### config.mk
export PLATFORM = asap7
export DESIGN_NAME = ws2812_color_sched_flat
export DESIGN_NICKNAME = d
export VERILOG_FILES = /design/src/rtl/ws2812_color_sched_if.sv /design/src/rtl/ws2812_color_sched.sv /design/src/flat_wrapper.sv
export SDC_FILE = /design/constraint.sdc
export NUM_CORES = 1
export LEC_CHECK = 0
export BUFFER_PORTS_ARGS = -buffer_cell BUFx4_ASAP7_75t_R
export CAP_MARGIN = 20
export CORE_MARGIN = 0.75
export CORE_UTILIZATION = 53
export CORNER = BC
export DETAILED_ROUTE_END_ITERATION = 10
export HOLD_SLACK_MARGIN = 5.0
export PLACE_DENSITY = 0.86
export SLEW_MARGIN = 30
export SYNTH_ARGS = -nofsm -noshare
export SYNTH_HDL_FRONTEND = slang
export SYNTH_SLANG_ARGS = --single-unit
### constraint.sdc
# times in ps, capacitances in fF
create_clock -name sys_clk -period 210 [get_ports sys_clk]
set_input_delay 10.5 -clock sys_clk [delete_from_list [all_inputs] [get_ports sys_clk]]
set_output_delay 10.5 -clock sys_clk [all_outputs]
set_load 1 [all_outputs]
### src/rtl/ws2812_color_sched_if.sv
// ws2812_color_sched_if
//   Bundles the colour-detection levels, the datapath handshake and the frame
//   configuration outputs of the WS2812 frame scheduler.
//
//   master : the scheduler. It receives r/g/b_valid and frame_done and drives
//            ws2812_start, cfg_data, cfg_num, color_code and timeout_err.
//   slave  : the surrounding logic (detector plus serialising datapath).
interface ws2812_color_sched_if;
    logic        r_valid;
    logic        g_valid;
    logic        b_valid;
    logic        frame_done;
    logic        ws2812_start;
    logic [23:0] cfg_data;
    logic [5:0]  cfg_num;
    logic [1:0]  color_code;
    logic        timeout_err;

    modport master (
        input  r_valid, g_valid, b_valid, frame_done,
        output ws2812_start, cfg_data, cfg_num, color_code, timeout_err
    );

    modport slave (
        output r_valid, g_valid, b_valid, frame_done,
        input  ws2812_start, cfg_data, cfg_num, color_code, timeout_err
    );
endinterface

### src/rtl/ws2812_color_sched.sv
// ws2812_color_sched
//   Filters the r/g/b detection levels into a stable colour, converts it to a
//   GRB word and schedules WS2812 frames. A frame is requested on an accepted
//   colour change or on a periodic refresh. A latch gap follows every frame.
//   A watchdog ends the wait if the datapath never reports completion.
//
//   sys_clk       system clock
//   sys_rst_n     asynchronous active-low reset
//   bus.r_valid   red detected (level)
//   bus.g_valid   green detected (level)
//   bus.b_valid   blue detected (level)
//   bus.frame_done   one-cycle completion pulse from the datapath
//   bus.ws2812_start one-cycle frame request
//   bus.cfg_data     GRB word for every LED of the frame
//   bus.cfg_num      LED_NUM-1
//   bus.color_code   accepted colour: 0 off, 1 red, 2 green, 3 blue
//   bus.timeout_err  sticky watchdog flag
module ws2812_color_sched #(
    parameter int          STABLE_CYC  = 16,
    parameter int          REFRESH_CYC = 2_500_000,
    parameter int          GAP_CYC     = 15_000,
    parameter int          TIMEOUT_CYC = 1_000_000,
    parameter int          LED_NUM     = 64,
    parameter logic [7:0]  BRIGHT      = 8'h20
) (
    input  logic                  sys_clk,
    input  logic                  sys_rst_n,
    ws2812_color_sched_if.master  bus
);

    localparam int STAB_W  = $clog2(STABLE_CYC + 1);
    localparam int REF_W   = $clog2(REFRESH_CYC + 1);
    localparam int TMR_MAX = (TIMEOUT_CYC > GAP_CYC) ? TIMEOUT_CYC : GAP_CYC;
    localparam int TMR_W   = $clog2(TMR_MAX + 1);

    localparam logic [STAB_W-1:0] STAB_LAST = STAB_W'(STABLE_CYC - 1);
    localparam logic [REF_W-1:0]  REF_LAST  = REF_W'(REFRESH_CYC - 1);
    localparam logic [TMR_W-1:0]  GAP_LAST  = TMR_W'(GAP_CYC - 1);
    localparam logic [TMR_W-1:0]  TO_LAST   = TMR_W'(TIMEOUT_CYC - 1);

    typedef enum logic [1:0] {S_IDLE, S_START, S_WAIT, S_GAP} state_t;

    function automatic logic [1:0] classify(input logic r, input logic g, input logic b);
        logic [1:0] c;
        case ({r, g, b})
            3'b100:  c = 2'd1;
            3'b010:  c = 2'd2;
            3'b001:  c = 2'd3;
            default: c = 2'd0;
        endcase
        return c;
    endfunction

    function automatic logic [23:0] grb_word(input logic [1:0] c);
        logic [23:0] w;
        case (c)
            2'd1:    w = {8'h00, BRIGHT, 8'h00};
            2'd2:    w = {BRIGHT, 16'h0000};
            2'd3:    w = {16'h0000, BRIGHT};
            default: w = 24'h000000;
        endcase
        return w;
    endfunction

    function automatic logic [STAB_W-1:0] sat_inc(input logic [STAB_W-1:0] v);
        return (v == STAB_LAST) ? v : v + 1'b1;
    endfunction

    state_t            state_q, state_d;
    logic [1:0]        cand_q, cand_d;
    logic [STAB_W-1:0] stab_q, stab_d;
    logic [1:0]        color_q, color_d;
    logic              pend_q, pend_d;
    logic [REF_W-1:0]  ref_q, ref_d;
    logic              refr_q, refr_d;
    logic [TMR_W-1:0]  tmr_q, tmr_d;
    logic [23:0]       cfg_q, cfg_d;
    logic              tout_q, tout_d;
    logic [1:0]        cls;
    logic              go;
    logic              commit;
    logic              wrap;
    logic              start;
    logic              wd_expire;

    assign cls       = classify(bus.r_valid, bus.g_valid, bus.b_valid);
    assign go        = (state_q == S_IDLE) && (pend_q || refr_q);
    assign commit    = (stab_q == STAB_LAST) && (cand_q != color_q);
    // A frame_done in the expiry cycle counts as a normal completion.
    assign wd_expire = (state_q == S_WAIT) && !bus.frame_done && (tmr_q == TO_LAST);

    // FSM state register
    always_ff @(posedge sys_clk or negedge sys_rst_n) begin
        if (!sys_rst_n) state_q <= S_IDLE;
        else            state_q <= state_d;
    end

    // FSM next state
    always_comb begin
        state_d = state_q;
        case (state_q)
            S_IDLE:  if (go) state_d = S_START;
            S_START: state_d = S_WAIT;
            S_WAIT:  if (bus.frame_done || (tmr_q == TO_LAST)) state_d = S_GAP;
            S_GAP:   if (tmr_q == GAP_LAST) state_d = S_IDLE;
            default: state_d = S_IDLE;
        endcase
    end

    // FSM outputs
    always_comb begin
        start = 1'b0;
        if (state_q == S_START) start = 1'b1;
    end

    always_comb begin
        cand_d = cand_q;
        stab_d = sat_inc(stab_q);
        if (cls != cand_q) begin
            cand_d = cls;
            stab_d = '0;
        end
        color_d = commit ? cand_q : color_q;

        // A commit on the same edge as the launch must survive: cfg_data is
        // latched from the old colour, so the new one needs its own frame.
        pend_d = commit ? 1'b1 : (go ? 1'b0 : pend_q);

        wrap  = 1'b0;
        ref_d = ref_q + 1'b1;
        if (start) begin
            ref_d = '0;
        end else if (ref_q == REF_LAST) begin
            ref_d = '0;
            wrap  = 1'b1;
        end
        // The frame being launched already covers a coincident wrap.
        refr_d = go ? 1'b0 : (wrap ? 1'b1 : refr_q);

        // One timer serves both the watchdog and the latch gap; it restarts
        // on every state change.
        tmr_d = '0;
        if ((state_d == state_q) && ((state_q == S_WAIT) || (state_q == S_GAP)))
            tmr_d = tmr_q + 1'b1;

        cfg_d  = go ? grb_word(color_q) : cfg_q;
        tout_d = tout_q | wd_expire;
    end

    always_ff @(posedge sys_clk or negedge sys_rst_n) begin
        if (!sys_rst_n) begin
            cand_q  <= '0;
            stab_q  <= '0;
            color_q <= '0;
            pend_q  <= 1'b0;
            ref_q   <= '0;
            refr_q  <= 1'b0;
            tmr_q   <= '0;
            cfg_q   <= '0;
            tout_q  <= 1'b0;
        end else begin
            cand_q  <= cand_d;
            stab_q  <= stab_d;
            color_q <= color_d;
            pend_q  <= pend_d;
            ref_q   <= ref_d;
            refr_q  <= refr_d;
            tmr_q   <= tmr_d;
            cfg_q   <= cfg_d;
            tout_q  <= tout_d;
        end
    end

    assign bus.ws2812_start = start;
    assign bus.cfg_data     = cfg_q;
    assign bus.cfg_num      = 6'(LED_NUM - 1);
    assign bus.color_code   = color_q;
    assign bus.timeout_err  = tout_q;

endmodule

### src/flat_wrapper.sv
// flat-port wrapper written by rule: the top's interface ports become plain ports
module ws2812_color_sched_flat 
#(
    parameter int          STABLE_CYC  = 16,
    parameter int          REFRESH_CYC = 2_500_000,
    parameter int          GAP_CYC     = 15_000,
    parameter int          TIMEOUT_CYC = 1_000_000,
    parameter int          LED_NUM     = 64,
    parameter logic [7:0]  BRIGHT      = 8'h20
)
  (sys_clk, sys_rst_n, bus_r_valid, bus_g_valid, bus_b_valid, bus_frame_done, bus_ws2812_start, bus_cfg_data, bus_cfg_num, bus_color_code, bus_timeout_err);
  ws2812_color_sched_if bus_i ();
  input  logic sys_clk;
  input  logic sys_rst_n;
  input wire logic [$bits(bus_i.r_valid)-1:0] bus_r_valid;
  input wire logic [$bits(bus_i.g_valid)-1:0] bus_g_valid;
  input wire logic [$bits(bus_i.b_valid)-1:0] bus_b_valid;
  input wire logic [$bits(bus_i.frame_done)-1:0] bus_frame_done;
  output wire logic [$bits(bus_i.ws2812_start)-1:0] bus_ws2812_start;
  output wire logic [$bits(bus_i.cfg_data)-1:0] bus_cfg_data;
  output wire logic [$bits(bus_i.cfg_num)-1:0] bus_cfg_num;
  output wire logic [$bits(bus_i.color_code)-1:0] bus_color_code;
  output wire logic [$bits(bus_i.timeout_err)-1:0] bus_timeout_err;
  assign bus_i.r_valid = bus_r_valid;
  assign bus_i.g_valid = bus_g_valid;
  assign bus_i.b_valid = bus_b_valid;
  assign bus_i.frame_done = bus_frame_done;
  assign bus_ws2812_start = bus_i.ws2812_start;
  assign bus_cfg_data = bus_i.cfg_data;
  assign bus_cfg_num = bus_i.cfg_num;
  assign bus_color_code = bus_i.color_code;
  assign bus_timeout_err = bus_i.timeout_err;
  ws2812_color_sched #(.STABLE_CYC(STABLE_CYC), .REFRESH_CYC(REFRESH_CYC), .GAP_CYC(GAP_CYC), .TIMEOUT_CYC(TIMEOUT_CYC), .LED_NUM(LED_NUM), .BRIGHT(BRIGHT)) u_core (.sys_clk(sys_clk), .sys_rst_n(sys_rst_n), .bus(bus_i));
endmodule
=== Yosys cells after proc, flatten, opt, wreduce, memory -nomap -nowiden ===
Cells that the tools add are included.
W data, S select, Z words.

* Bits of input ports: 6
* Output and inout port bits: 34
* Bits in registers: 80

* Reduce and logical (&&, ||, !) cells: 12
* Mux-type cells: 18
* Equality and inequality tests: 17
* Bitwise gates (word level): 1
* $add $sub $neg: 3

{| class="wikitable"
|+ Operator list
! operator !! count
|-
| $pmux W22 S3 || 1
|-
| $mux W22 || 2
|-
| $add A22 B1 Y22 const B || 1
|-
| $eq A22 B22 Y1 const B || 1
|-
| $add A20 B1 Y20 const B || 1
|-
| $eq A20 B14 Y1 const B || 1
|-
| $eq A20 B20 Y1 const B || 1
|-
| $mux W20 || 1
|-
| $mux W5 || 2
|-
| $eq A2 B2 Y1 const B || 4
|-
| $pmux W2 S4 || 1
|-
| $mux W1 || 7
|-
| $mux W2 || 3
|-
| $pmux W2 S3 || 1
|-
| $add A5 B1 Y5 const B || 1
|-
| $eq A5 B4 Y1 const B || 1
|-
| $logic_and A1 B1 Y1 || 5
|-
| $eq A2 B1 Y1 const B || 2
|-
| $ne A2 B2 Y1 || 2
|-
| $reduce_bool A2 Y1 || 2
|-
| $eq A3 B1 Y1 const B || 1
|-
| $eq A3 B2 Y1 const B || 1
|-
| $eq A3 B3 Y1 const B || 1
|-
| $logic_or A1 B1 Y1 || 3
|-
| 5 further kinds || 5
|}

=== Logic depth before layout (Yosys ltp) ===
Gate-level depths: netlist of the first run.

* Word-level depth: 7
* Gate-level depth with buffers: 6

=== Least setup slack after synthesis of the first run ===
No wires, ideal clock.

* Path type: flip-flop to flip-flop
* Start: register u_core.ref_q[0]
* End: register u_core.ref_q[17]
* Library setup time: 14.6 ps
* Path slack: -31.3 ps
* Path buffers: 0
* Arrival: 226.6 ps
* Cell stages (with the launch flop): 6
* Cell sequence: DFFASRHQNx1 OR5x2 OR5x2 OR4x2 XOR2x2 AND2x2

* Cells in the longest elaborated chain, start to end: 3
* Elaborated cells between the ends (all ways): 4
* Classes of those cells: add/sub (1); eq/ne (1); mux (2)

{| class="wikitable"
|+ RTL lines
! element !! line !! source
|-
| start: declaration || ws2812_color_sched.sv:74 || <nowiki>logic [REF_W-1:0] ref_q, ref_d;</nowiki>
|-
| start signal: assignment || ws2812_color_sched.sv:166 || <nowiki>ref_q <= ref_d;</nowiki>
|-
| $add A22 B1 Y22 or $eq A22 B22 Y1 (tied branches) || ws2812_color_sched.sv:130, ws2812_color_sched.sv:133 ||
|-
| $mux W22 (*) || ws2812_color_sched.sv:133 || <nowiki>end else if (ref_q == REF_LAST) begin</nowiki>
|-
| $mux W22 (*) || ws2812_color_sched.sv:131 || <nowiki>if (start) begin</nowiki>
|-
| via u_core.ref_d[17] || ws2812_color_sched.sv:74 ||
|}

Mark *: on every way through the listed nets, which the timed path passes. The rest lies on a longest branch.
A chain may end at the register's enable or synchronous reset.

=== Worst setup path after layout of the first run ===
* Start: register u_core.ref_q[4]
* End: register u_core.ref_q[17]

The elaborated chain is that of the path after synthesis.

==> impl_metrics.toml, run 1 <==
[status]
status = "finished with violations"
violations = "negative setup slack"

[sta]
setup_violations = 14
rsz0062_at_grt = "true"
hold_slack_ps = 8.150
fin_crit_sh_pct = 106.5
period_needed_ps = 223.6
maxSlewViolCount = 0
slew_headroom_pct = 38.71
finalHoldViolCount = 0
clock.fmax_ghz = 4.472
worstMarginPinSlew_ps = 196.1
fin_ws_ps = -13.63
skew_ps = 4.604

[finish]
fin_nets = 431
seq_area_um2 = 22.37
drive_gt1_share_pct = 32.33
area_growth_pct = 23.06
diodes = 0
multi_input_area_um2 = 19.14
fillers = 431

[job]
cap_violations = 0

[global_routing]
grt_overflow = 0
track_usage_pct = 8.506
grt_pass1_vias = 2933
grt_pass1_wl_um = 1238
grt_max_degree = 60

[routing]
wl_m4_um = 79
m2_length_um = 262
via_per_inst = 6.270
dr.pass1.iters = 2
dr_wl_m3_um = 393
via_count = 3110
drt-total-wl_um = 762
antenna_left = 0
wl_per_cell_um = 1.536
drc = 0
drt_iter0_drc = 58

[floorplanning]
rows = 33
start_util_pct = 54.72
ios = 40
die_y_um = 10.69
die_area_um2 = 114.3
core_um2 = 81.79
die_w_um = 10.69

[power_and_ir_drop]
total_power_uw = 941.9
vdd_drop_max_uv = 5089
power_density_nw_per_um2 = 17100
leakage_uw = 0.02892

[placement]
gp_congestion = 0.5709
dp_slack_ps = -10.93
place.port_buffers = 12
dp_hpwl_um = 539.6

[synth]
ys_seq_elements = 59
synthArstFlopShare_pct = 100.0
synth-seq-area-share_pct = 49.97
synth_common_cells = "DFFASRHQNx1 (59), NAND2x1 (36), AND3x1 (35), BUFx2 (31), INVx1 (19)"
yosys_most_used_dff = "DFFASRHQNx1"
synth_area_leader_cell = "DFFASRHQNx1"
synth_most_common_cell = "DFFASRHQNx1"
netlist-cell-type-count = 29
syn_area_per_cell_um2 = 0.1482
synthCells = 302
synth.top_cell.area_share_pct = 49.97
yosys_warnings = 1
syn_area_um2 = 44.76
ys_top_cells_by_area = "DFFASRHQNx1 (50%), NAND2x1 (7.0%), AND3x1 (6.8%)"

[critical_path]
cp_slowest_stage_delay_ps = 46
arrival_ps = 255
end_kind = "register"
start_kind = "register"
cpMaxStageDelayCell = "DFFASRHQNx1"
cp_top_family = "simple AND/OR/NAND/NOR gates"
crit_path_frequent_cell = "OR5x2"
crit_fanout = 5
crit_path_cell_trace = "OR5x2, OR5x2, OR4x2, XOR2x2, AND2x2"
worstPathRequired_ps = 242
critical_path_class = "register to register"
crit_buf_inv = 0

[clocking]
root_buffer = "BUFx2"
cts-buffers-inserted = 9
cts.clk_slew.worst_paths_ps = 25
clkSinkCount = 59
clock_latency_ps = 46
cts_buffer_depth = 2
htreeDepth = 3
cts_tree = "done"

[worst_hold_path]
hold_class = "primary input to register"
-- power breakdown --
group	switching (µW)	internal (µW)
combinational	132	142
clock	172	155
sequential	27.9	313
total	332	610
-- routing by layer --
layer	share of wire, %	GRT usage [%]	vias up
M1	-	-	1165
M2	34	18.85	1697
M3	52	17.46	213
M4	10	2.056	35
M5	3.4	3.343	0
M6	0	0	0
M7	0	0	-
-- registers in the layout, indices dropped and copies added, names as in the netlist --
register and cells:
u_core.ref_q 22, u_core.tmr_q 20, u_core.stab_q 5, u_core.bus.cfg_data 3, u_core.bus.color_code 2, u_core.cand_q 2, u_core.state_q 2, u_core.bus.timeout_err 1
u_core.pend_q 1, u_core.refr_q 1
-- path summary, 6_finish.rpt --
path,cells after the start,slack (ps),to,start
hold reg to reg,1,38,u_core.bus.cfg_data[5]$_DFFE_PN0P_,u_core.bus.cfg_data[5]$_DFFE_PN0P_
hold / removal,5,8,u_core.bus.timeout_err$_DFF_PN0_,bus_frame_done
setup reg to reg,5,-14,u_core.ref_q[17]$_DFF_PN0_,u_core.ref_q[4]$_DFF_PN0_
max in group asynchronous,3,139,u_core.ref_q[19]$_DFF_PN0_,sys_rst_n
min in group asynchronous,3,28,u_core.tmr_q[2]$_DFF_PN0_,sys_rst_n
setup / recovery,5,-14,u_core.ref_q[17]$_DFF_PN0_,u_core.ref_q[4]$_DFF_PN0_
-- tightest hold or removal path: stages --
cell and delay, ps:
BUFx2 10, BUFx4 17, INVx1 5, AND3x1 11, AO21x1 14
-- layout by cell type (no fill, tap or decap), types with 2 or more instances in the layout --
cell / count
AND2x2: 11
AND3x1: 35
AND4x1: 2
AO21x1: 5
AOI21x1: 2
BUFx12: 2
BUFx2: 19
BUFx3: 36
BUFx4: 12
BUFx6f: 2
DFFASRHQNx1: 59
INVx1: 19
INVx4: 3
NAND2x1: 36
NOR2x1: 3
NOR3x1: 2
OA211x2: 6
OA21x2: 6
OAI21x1: 11
OR2x2: 16
OR3x1: 16
OR3x4: 2
OR4x1: 9
OR4x2: 4
OR5x1: 5
OR5x2: 2
TIEHIx1: 65
TIELOx1: 21
XNOR2x2: 3
XOR2x2: 10
-- area by class of cell --
class,count,share of cell area (%)
clock buffer,12,2.356
clock inverter,4,0.6617
tap,66,3.494
timing repair buffer,60,9.794
inverter,19,1.509
tie,86,6.829
multi-input combinational,190,34.75
sequential,59,40.60
-- timing repair --
| item | in CTS | in global routing |
|---|---|---|
| gates cloned | 0 | 1 |
| pin swaps | 10 | 4 |
| setup endpoints to repair | 19 | 23 |
| resized for setup | 1 | 3 |
| hold buffers | 10 | 0 |
| endpoints found under the hold margin | 63 | 0 |
| setup buffers | 3 | 3 |
-- per-stage QoR --
stage / std cells / instance area [µm²] / util [%] / setup TNS (ps)
6_report: 496 / 55.08 / 67.34 / -77.60
5_1_grt: 496 / 55.08 / 67.34 / -138.1
4_1_cts: 492 / 54.68 / 66.84 / -59.67
3_5_place_dp: 463 / 52.01 / 63.58 / -19.68
3_3_place_gp: 463 / 52.01 / 63.58 / -13.13
2_1_floorplan: 386 / 48.43 / - / -191.0
-- cell families after synthesis --
logic type / Yosys count / share of synthesized area [%]
flip-flops: 59 / 49.97
buffers and inverters: 51 / 7.101
AO/OA/AOI/OAI: 32 / 7.980
XOR/XNOR: 13 / 4.658
AND/OR/NAND/NOR: 145 / 30.10
other: 2 / 0.1954
Note: power is estimated with default switching activity, not from simulation.
==> run 2: changes to the inputs <==
Settings changed: CORE_ASPECT_RATIO from default to 0.8, CORE_UTILIZATION 53 to 63, PLACE_DENSITY 0.86 to 0.95.
Clock period 210 ps to 287 ps, I/O delays scaled along.
==> run 2 against run 1 <==
  * The flow now finishes without violations
  * Cell count fell by 10%
  * Via count down 5.3%
  * Wire length fell by 6.6%
  * Worst hold slack gained 1.2 ps
  * Utilization up 7.1 points
  * Global-route usage grew 0.92 points
  * Largest power group unchanged
  * Clock-buffer cell count unchanged
  * Sequential share of layout area grew 3.3 points
  * Total power is 36% lower
  * Sequential cell count unchanged
==> impl_metrics.toml, run 2 (synthesized netlist as in run 1, its figures left out) <==
[finish]
fin_nets = 393
area_growth_pct = 13.94
fillers = 321
final_common_cell = "TIEHIx1"
drive_gt1_share_pct = 25.51
final_cell_mix = "TIEHIx1 (65), DFFASRHQNx1 (59), NAND2x1 (36)"
top_regs = "u_core.ref_q: 22 flops, u_core.tmr_q: 20 flops, u_core.stab_q: 5 flops"
finalNonFillerCells = 446
largest-register = "u_core.ref_q"
largest_reg_flops = 22
diodes = 0

[power_and_ir_drop]
swShare_pct = 36.49
pwr-share-comb_pct = 23.4
power_density_nw_per_um2 = 11790
p_seq_share_pct = 43.8
leakage_uw = 0.02327
p_switching_uw = 219.5
clkPwrFrac_pct = 32.8
p_int_uw = 381.9
vdd_drop_max_uv = 4302

[placement]
dpl.cell_count = 421
dp_hpwl_um = 522.3
dp_slack_ps = 34.69
gp_congestion = 0.5564
place.port_buffers = 12

[clocking]
cts_buffer_depth = 2
cts_tree = "done"
ctsResizeCount = 0
clock_latency_ps = 45
cts.clk_slew.worst_paths_ps = 23
clkSinkCount = 59
root_buffer = "BUFx2"
htreeDepth = 3
cts-buffers-inserted = 9

[floorplanning]
die_w_um = 10.92
start_util_pct = 65.35
rows = 27
core_um2 = 68.50
die_y_um = 9.038
die_area_um2 = 98.72
ios = 40

[sta]
skew_ps = 3.377
period_needed_ps = 257.5
setup_tns_ps = 0
fin_crit_sh_pct = 89.73
rsz0062_at_grt = "false"
worstMarginPinSlew_ps = 193.5
setup_violations = 0
clock.fmax_ghz = 3.883
finalHoldViolCount = 0
fin_ws_ps = 29.48
maxSlewViolCount = 0
slew_headroom_pct = 39.53

[routing]
dr.pass1.iters = 4
wl_per_cell_um = 1.596
drt_iter0_drc = 100
drc = 0
m2_length_um = 249
via_per_inst = 6.601
antenna_left = 0
drt-total-wl_um = 712
via_count = 2944
dr_wl_m3_um = 357
wl_m4_um = 74

[critical_path]
arrival_ps = 289
crit_fanout = 11
start_kind = "register"
end_kind = "register"
worstPathRequired_ps = 319
critical_path_class = "register to register"

[global_routing]
grt_max_degree = 60
track_usage_pct = 9.426
grt_use_m4_pct = 2.987
grt_use_m2_pct = 21.01
grt-busiest-layer = "M2"
grt_pass1_vias = 2745
grt_overflow = 0
grt_util_m3_pct = 18.92
grt_pass1_wl_um = 1190

[worst_hold_path]
hold_class = "primary input to register"

[job]
cap_violations = 0

[status]
status = "finished, final reports clean"
run 2: changes by cell type in the layout (fill, tap and decap cells not counted), sizes merged:
cell / delta
BUF: -38
run 2: power by group through the flow:
stage	Sequential [µW]	Combinational, µW	Clock (µW)
2_1_floorplan	265	127	0
3_3_place_gp	268	134	0
3_5_place_dp	269	136	0
4_1_cts	263	139	198
5_1_grt	265	148	209
6_report	264	141	197
run 2: timing repair:
action | in CTS | in global routing
setup endpoints to repair | 0 | 0
hold endpoints to repair | 62 | 0
setup buffers | 0 | 0
hold buffers | 9 | 0
run 2: cell type report:
type,instances,area (µm²),share of cell area [%]
Clock buffer,12,1.079,2.115
Sequential cell,59,22.37,43.85
Multi-Input combinational cell,190,19.13,37.51
Clock inverter,4,0.2916,0.5718
Timing Repair Buffer,22,1.968,3.859
Inverter,19,0.8311,1.630
Tap cell,54,1.575,3.087
Tie cell,86,3.762,7.376
run 2: worst paths after layout:
check / from / to / slack, ps / cells after the start
worst max-delay path: u_core.tmr_q[3]$_DFF_PN0_ / u_core.tmr_q[12]$_DFF_PN0_ / 29 / 5
worst min-delay path: bus_b_valid / u_core.cand_q[1]$_DFFE_PN0P_ / 9 / 4
worst max register to register: u_core.tmr_q[3]$_DFF_PN0_ / u_core.tmr_q[12]$_DFF_PN0_ / 29 / 5
worst min register to register: u_core.bus.cfg_data[5]$_DFFE_PN0P_ / u_core.bus.cfg_data[5]$_DFFE_PN0P_ / 38 / 1
max in group asynchronous: sys_rst_n / u_core.bus.cfg_data[5]$_DFFE_PN0P_ / 214 / 3
min in group asynchronous: sys_rst_n / u_core.ref_q[9]$_DFF_PN0_ / 32 / 3
run 2: routing by layer:
metal / part of all wire, % / up-vias
M3: 50 / 218
M2: 35 / 1601
M7: 0 / -
M1: - / 1089
M5: 4.4 / 0
M4: 10 / 36
M6: 0 / 0
run 2: worst max-delay path, stage by stage, from the launching register on:
cell	delay, ps
DFFASRHQNx1	54
OR5x1	46
OR5x1	60
OR4x1	40
XOR2x2	28
AND2x2	14
run 2: per-stage QoR:
step                      hold slack [ps]  cell area, µm²  util (%)  power, µW
after floorplan                    -2.554           48.43         -      391.7
after global placement              31.54           48.97     71.50      401.8
after detailed placement            31.70           48.97     71.50      405.5
after CTS                           9.009           51.00     74.46      600.8
after global routing                7.604           51.00     74.46      621.5
final                               9.357           51.00     74.46      601.3
==> run 3: changes to the inputs <==
Settings changed: CELL_PAD_IN_SITES_DETAIL_PLACEMENT from default to 1, CELL_PAD_IN_SITES_GLOBAL_PLACEMENT from default to 1, CORE_UTILIZATION 63 to 51, PLACE_DENSITY 0.95 to 0.94.
==> run 3 against run 2 <==
  * Sequential share of layout area fell by 1.1 points
  * Die area rose by 20%
  * Non-clock buffer count is 5 higher
  * Sequential power about the same
  * Utilization shrank 12 points
  * Global-route usage fell by 0.81 points
  * Cell count rose by 2.5%
  * Clock skew up 1.6 ps
  * Critical path depth unchanged
==> impl_metrics.toml, run 3 (synthesized netlist as in run 1, its figures left out) <==
[routing]
antenna_left = 0
wl_m4_um = 67
drt-total-wl_um = 814
via_per_inst = 6.431
via_count = 2939
dr_wl_m3_um = 413
dr.pass1.iters = 4
top_layer_used = "M5"
drt_iter0_drc = 82
wl_per_cell_um = 1.781
m2_length_um = 310
drc = 0

[finish]
final_cell_mix = "TIEHIx1 (65), DFFASRHQNx1 (59), NAND2x1 (36)"
diodes = 0
largest_reg_flops = 22
fin_nets = 398
area_growth_pct = 16.90
final_common_cell = "TIEHIx1"
postLayoutCellArea_um2 = 52.33
fillers = 622
drive_gt1_share_pct = 26.45
top_regs = "u_core.ref_q: 22 flops, u_core.tmr_q: 20 flops, u_core.stab_q: 5 flops"
largest-register = "u_core.ref_q"
final_core_util_pct = 61.99

[power_and_ir_drop]
p_seq_share_pct = 40.6
leakage_uw = 0.02440
p_switching_uw = 235.9
swShare_pct = 36.23
pwr-share-comb_pct = 22.7
p_int_uw = 415.2
vdd_drop_max_uv = 7287
power_density_nw_per_um2 = 12440
clkPwrFrac_pct = 36.7

[floorplanning]
rows = 30
die_w_um = 11.97
ios = 40
die_y_um = 9.879
die_area_um2 = 118.3
core_um2 = 84.42
start_util_pct = 53.02

[sta]
fin_crit_sh_pct = 89.92
maxSlewViolCount = 0
worstMarginPinSlew_ps = 60.59
rsz0062_at_grt = "false"
period_needed_ps = 258.1
finalHoldViolCount = 0
setup_tns_ps = 0
skew_ps = 4.956
hold_slack_ps = 9.001
clock.fmax_ghz = 3.875
slew_headroom_pct = 81.07
setup_violations = 0

[clocking]
clock_latency_ps = 47
htreeDepth = 3
root_buffer = "BUFx2"
cts-buffers-inserted = 9
cts_tree = "done"
clkSinkCount = 59
cts.clk_slew.worst_paths_ps = 25
cts_buffer_depth = 2
cts_setup_buffers = 0

[worst_hold_path]
hold_class = "primary input to register"
hold_depth = 4
hp-start = "bus_b_valid"
min_to = "u_core.cand_q[0]$_DFFE_PN0P_"

[global_routing]
grt_max_degree = 58
grt_pass1_wl_um = 1325
grt_pass1_vias = 2864
track_usage_pct = 8.616
grt_overflow = 0

[critical_path]
rr_startpoint = "u_core.ref_q[0]$_DFF_PN0_"
end_kind = "register"
arrival_ps = 290
worstPathRequired_ps = 319
critical_path_class = "register to register"
crit_fanout = 7
reg2reg_depth = 5
start_kind = "register"
ff2ff_setup_slack_ps = 29
rr_endpoint = "u_core.ref_q[17]$_DFF_PN0_"

[placement]
gp_congestion = 0.5685
place.port_buffers = 12
dp_hpwl_um = 564.9
post_dp_cell_area_um2 = 49.15

[status]
status = "finished, final reports clean"

[job]
cap_violations = 0
[run 3: cell types whose count changed in the layout (fill, tap and decap cells not counted)]
cell	delta
BUFx16f	+2
INVx5	+2
BUFx2	+2
INVx4	+1
BUFx12	+2
BUFx8	-1
INVx3	-3
[run 3: timing repair]
item | CTS | global route
hold buffers | 12 | 0
resized for setup | 0 | 0
hold endpoints to repair | 63 | 0
[run 3: how the worst max path moves through the flow]
stage	from	end	slack (ps)	cells past startpoint
final	u_core.ref_q[0]$_DFF_PN0_	u_core.ref_q[17]$_DFF_PN0_	29	5
after global placement	u_core.tmr_q[1]$_DFF_PN0_	u_core.tmr_q[12]$_DFF_PN0_	39	5
after global routing	u_core.ref_q[0]$_DFF_PN0_	u_core.ref_q[17]$_DFF_PN0_	25	5
after floorplan	u_core.ref_q[0]$_DFF_PN0_	u_core.ref_q[17]$_DFF_PN0_	46	5
after CTS	u_core.tmr_q[1]$_DFF_PN0_	u_core.tmr_q[12]$_DFF_PN0_	32	5
after detailed placement	u_core.tmr_q[1]$_DFF_PN0_	u_core.tmr_q[12]$_DFF_PN0_	36	5
[run 3: power by group through the flow]
| stage | logic (µW) | registers (µW) | clock network, µW |
|---|---|---|---|
| final | 148 | 264 | 239 |
| after global routing | 155 | 266 | 250 |
| after CTS | 142 | 264 | 240 |
| after detailed placement | 137 | 270 | 0 |
| after global placement | 135 | 269 | 0 |
| after floorplan | 127 | 265 | 0 |
[run 3: final cells by class]
cell class	count	area [µm²]	share of cell area, %
tap	60	1.750	3.344
clock buffer	12	1.298	2.480
timing repair buffer	27	2.829	5.405
clock inverter	4	0.3645	0.6966
inverter	19	0.8311	1.588
tie	86	3.762	7.189
sequential	59	22.37	42.74
multi-input combinational	190	19.13	36.56
[run 3: routing by layer]
metal	GRT usage (%)	vias up
M1	-	1099
M2	18.84	1648
M3	17.81	160
M4	2.704	32
M5	2.583	0
M6	0	0
M7	0	-
[run 3: metrics by stage]
stage          instances  power (µW)  setup WS [ps]
5_1_grt              457       671.9          25.47
6_report             457       651.1          28.93
3_5_place_dp         427       407.0          36.48
3_3_place_gp         427       403.3          38.94
4_1_cts              455       645.9          31.77
2_1_floorplan        386       391.7          45.75
[run 3: worst max-delay path, cell delays in order, from the launching register on]
cell	delay [ps]
DFFASRHQNx1	57
OR5x2	52
OR5x2	50
OR4x2	42
XOR2x2	28
AND2x2	14
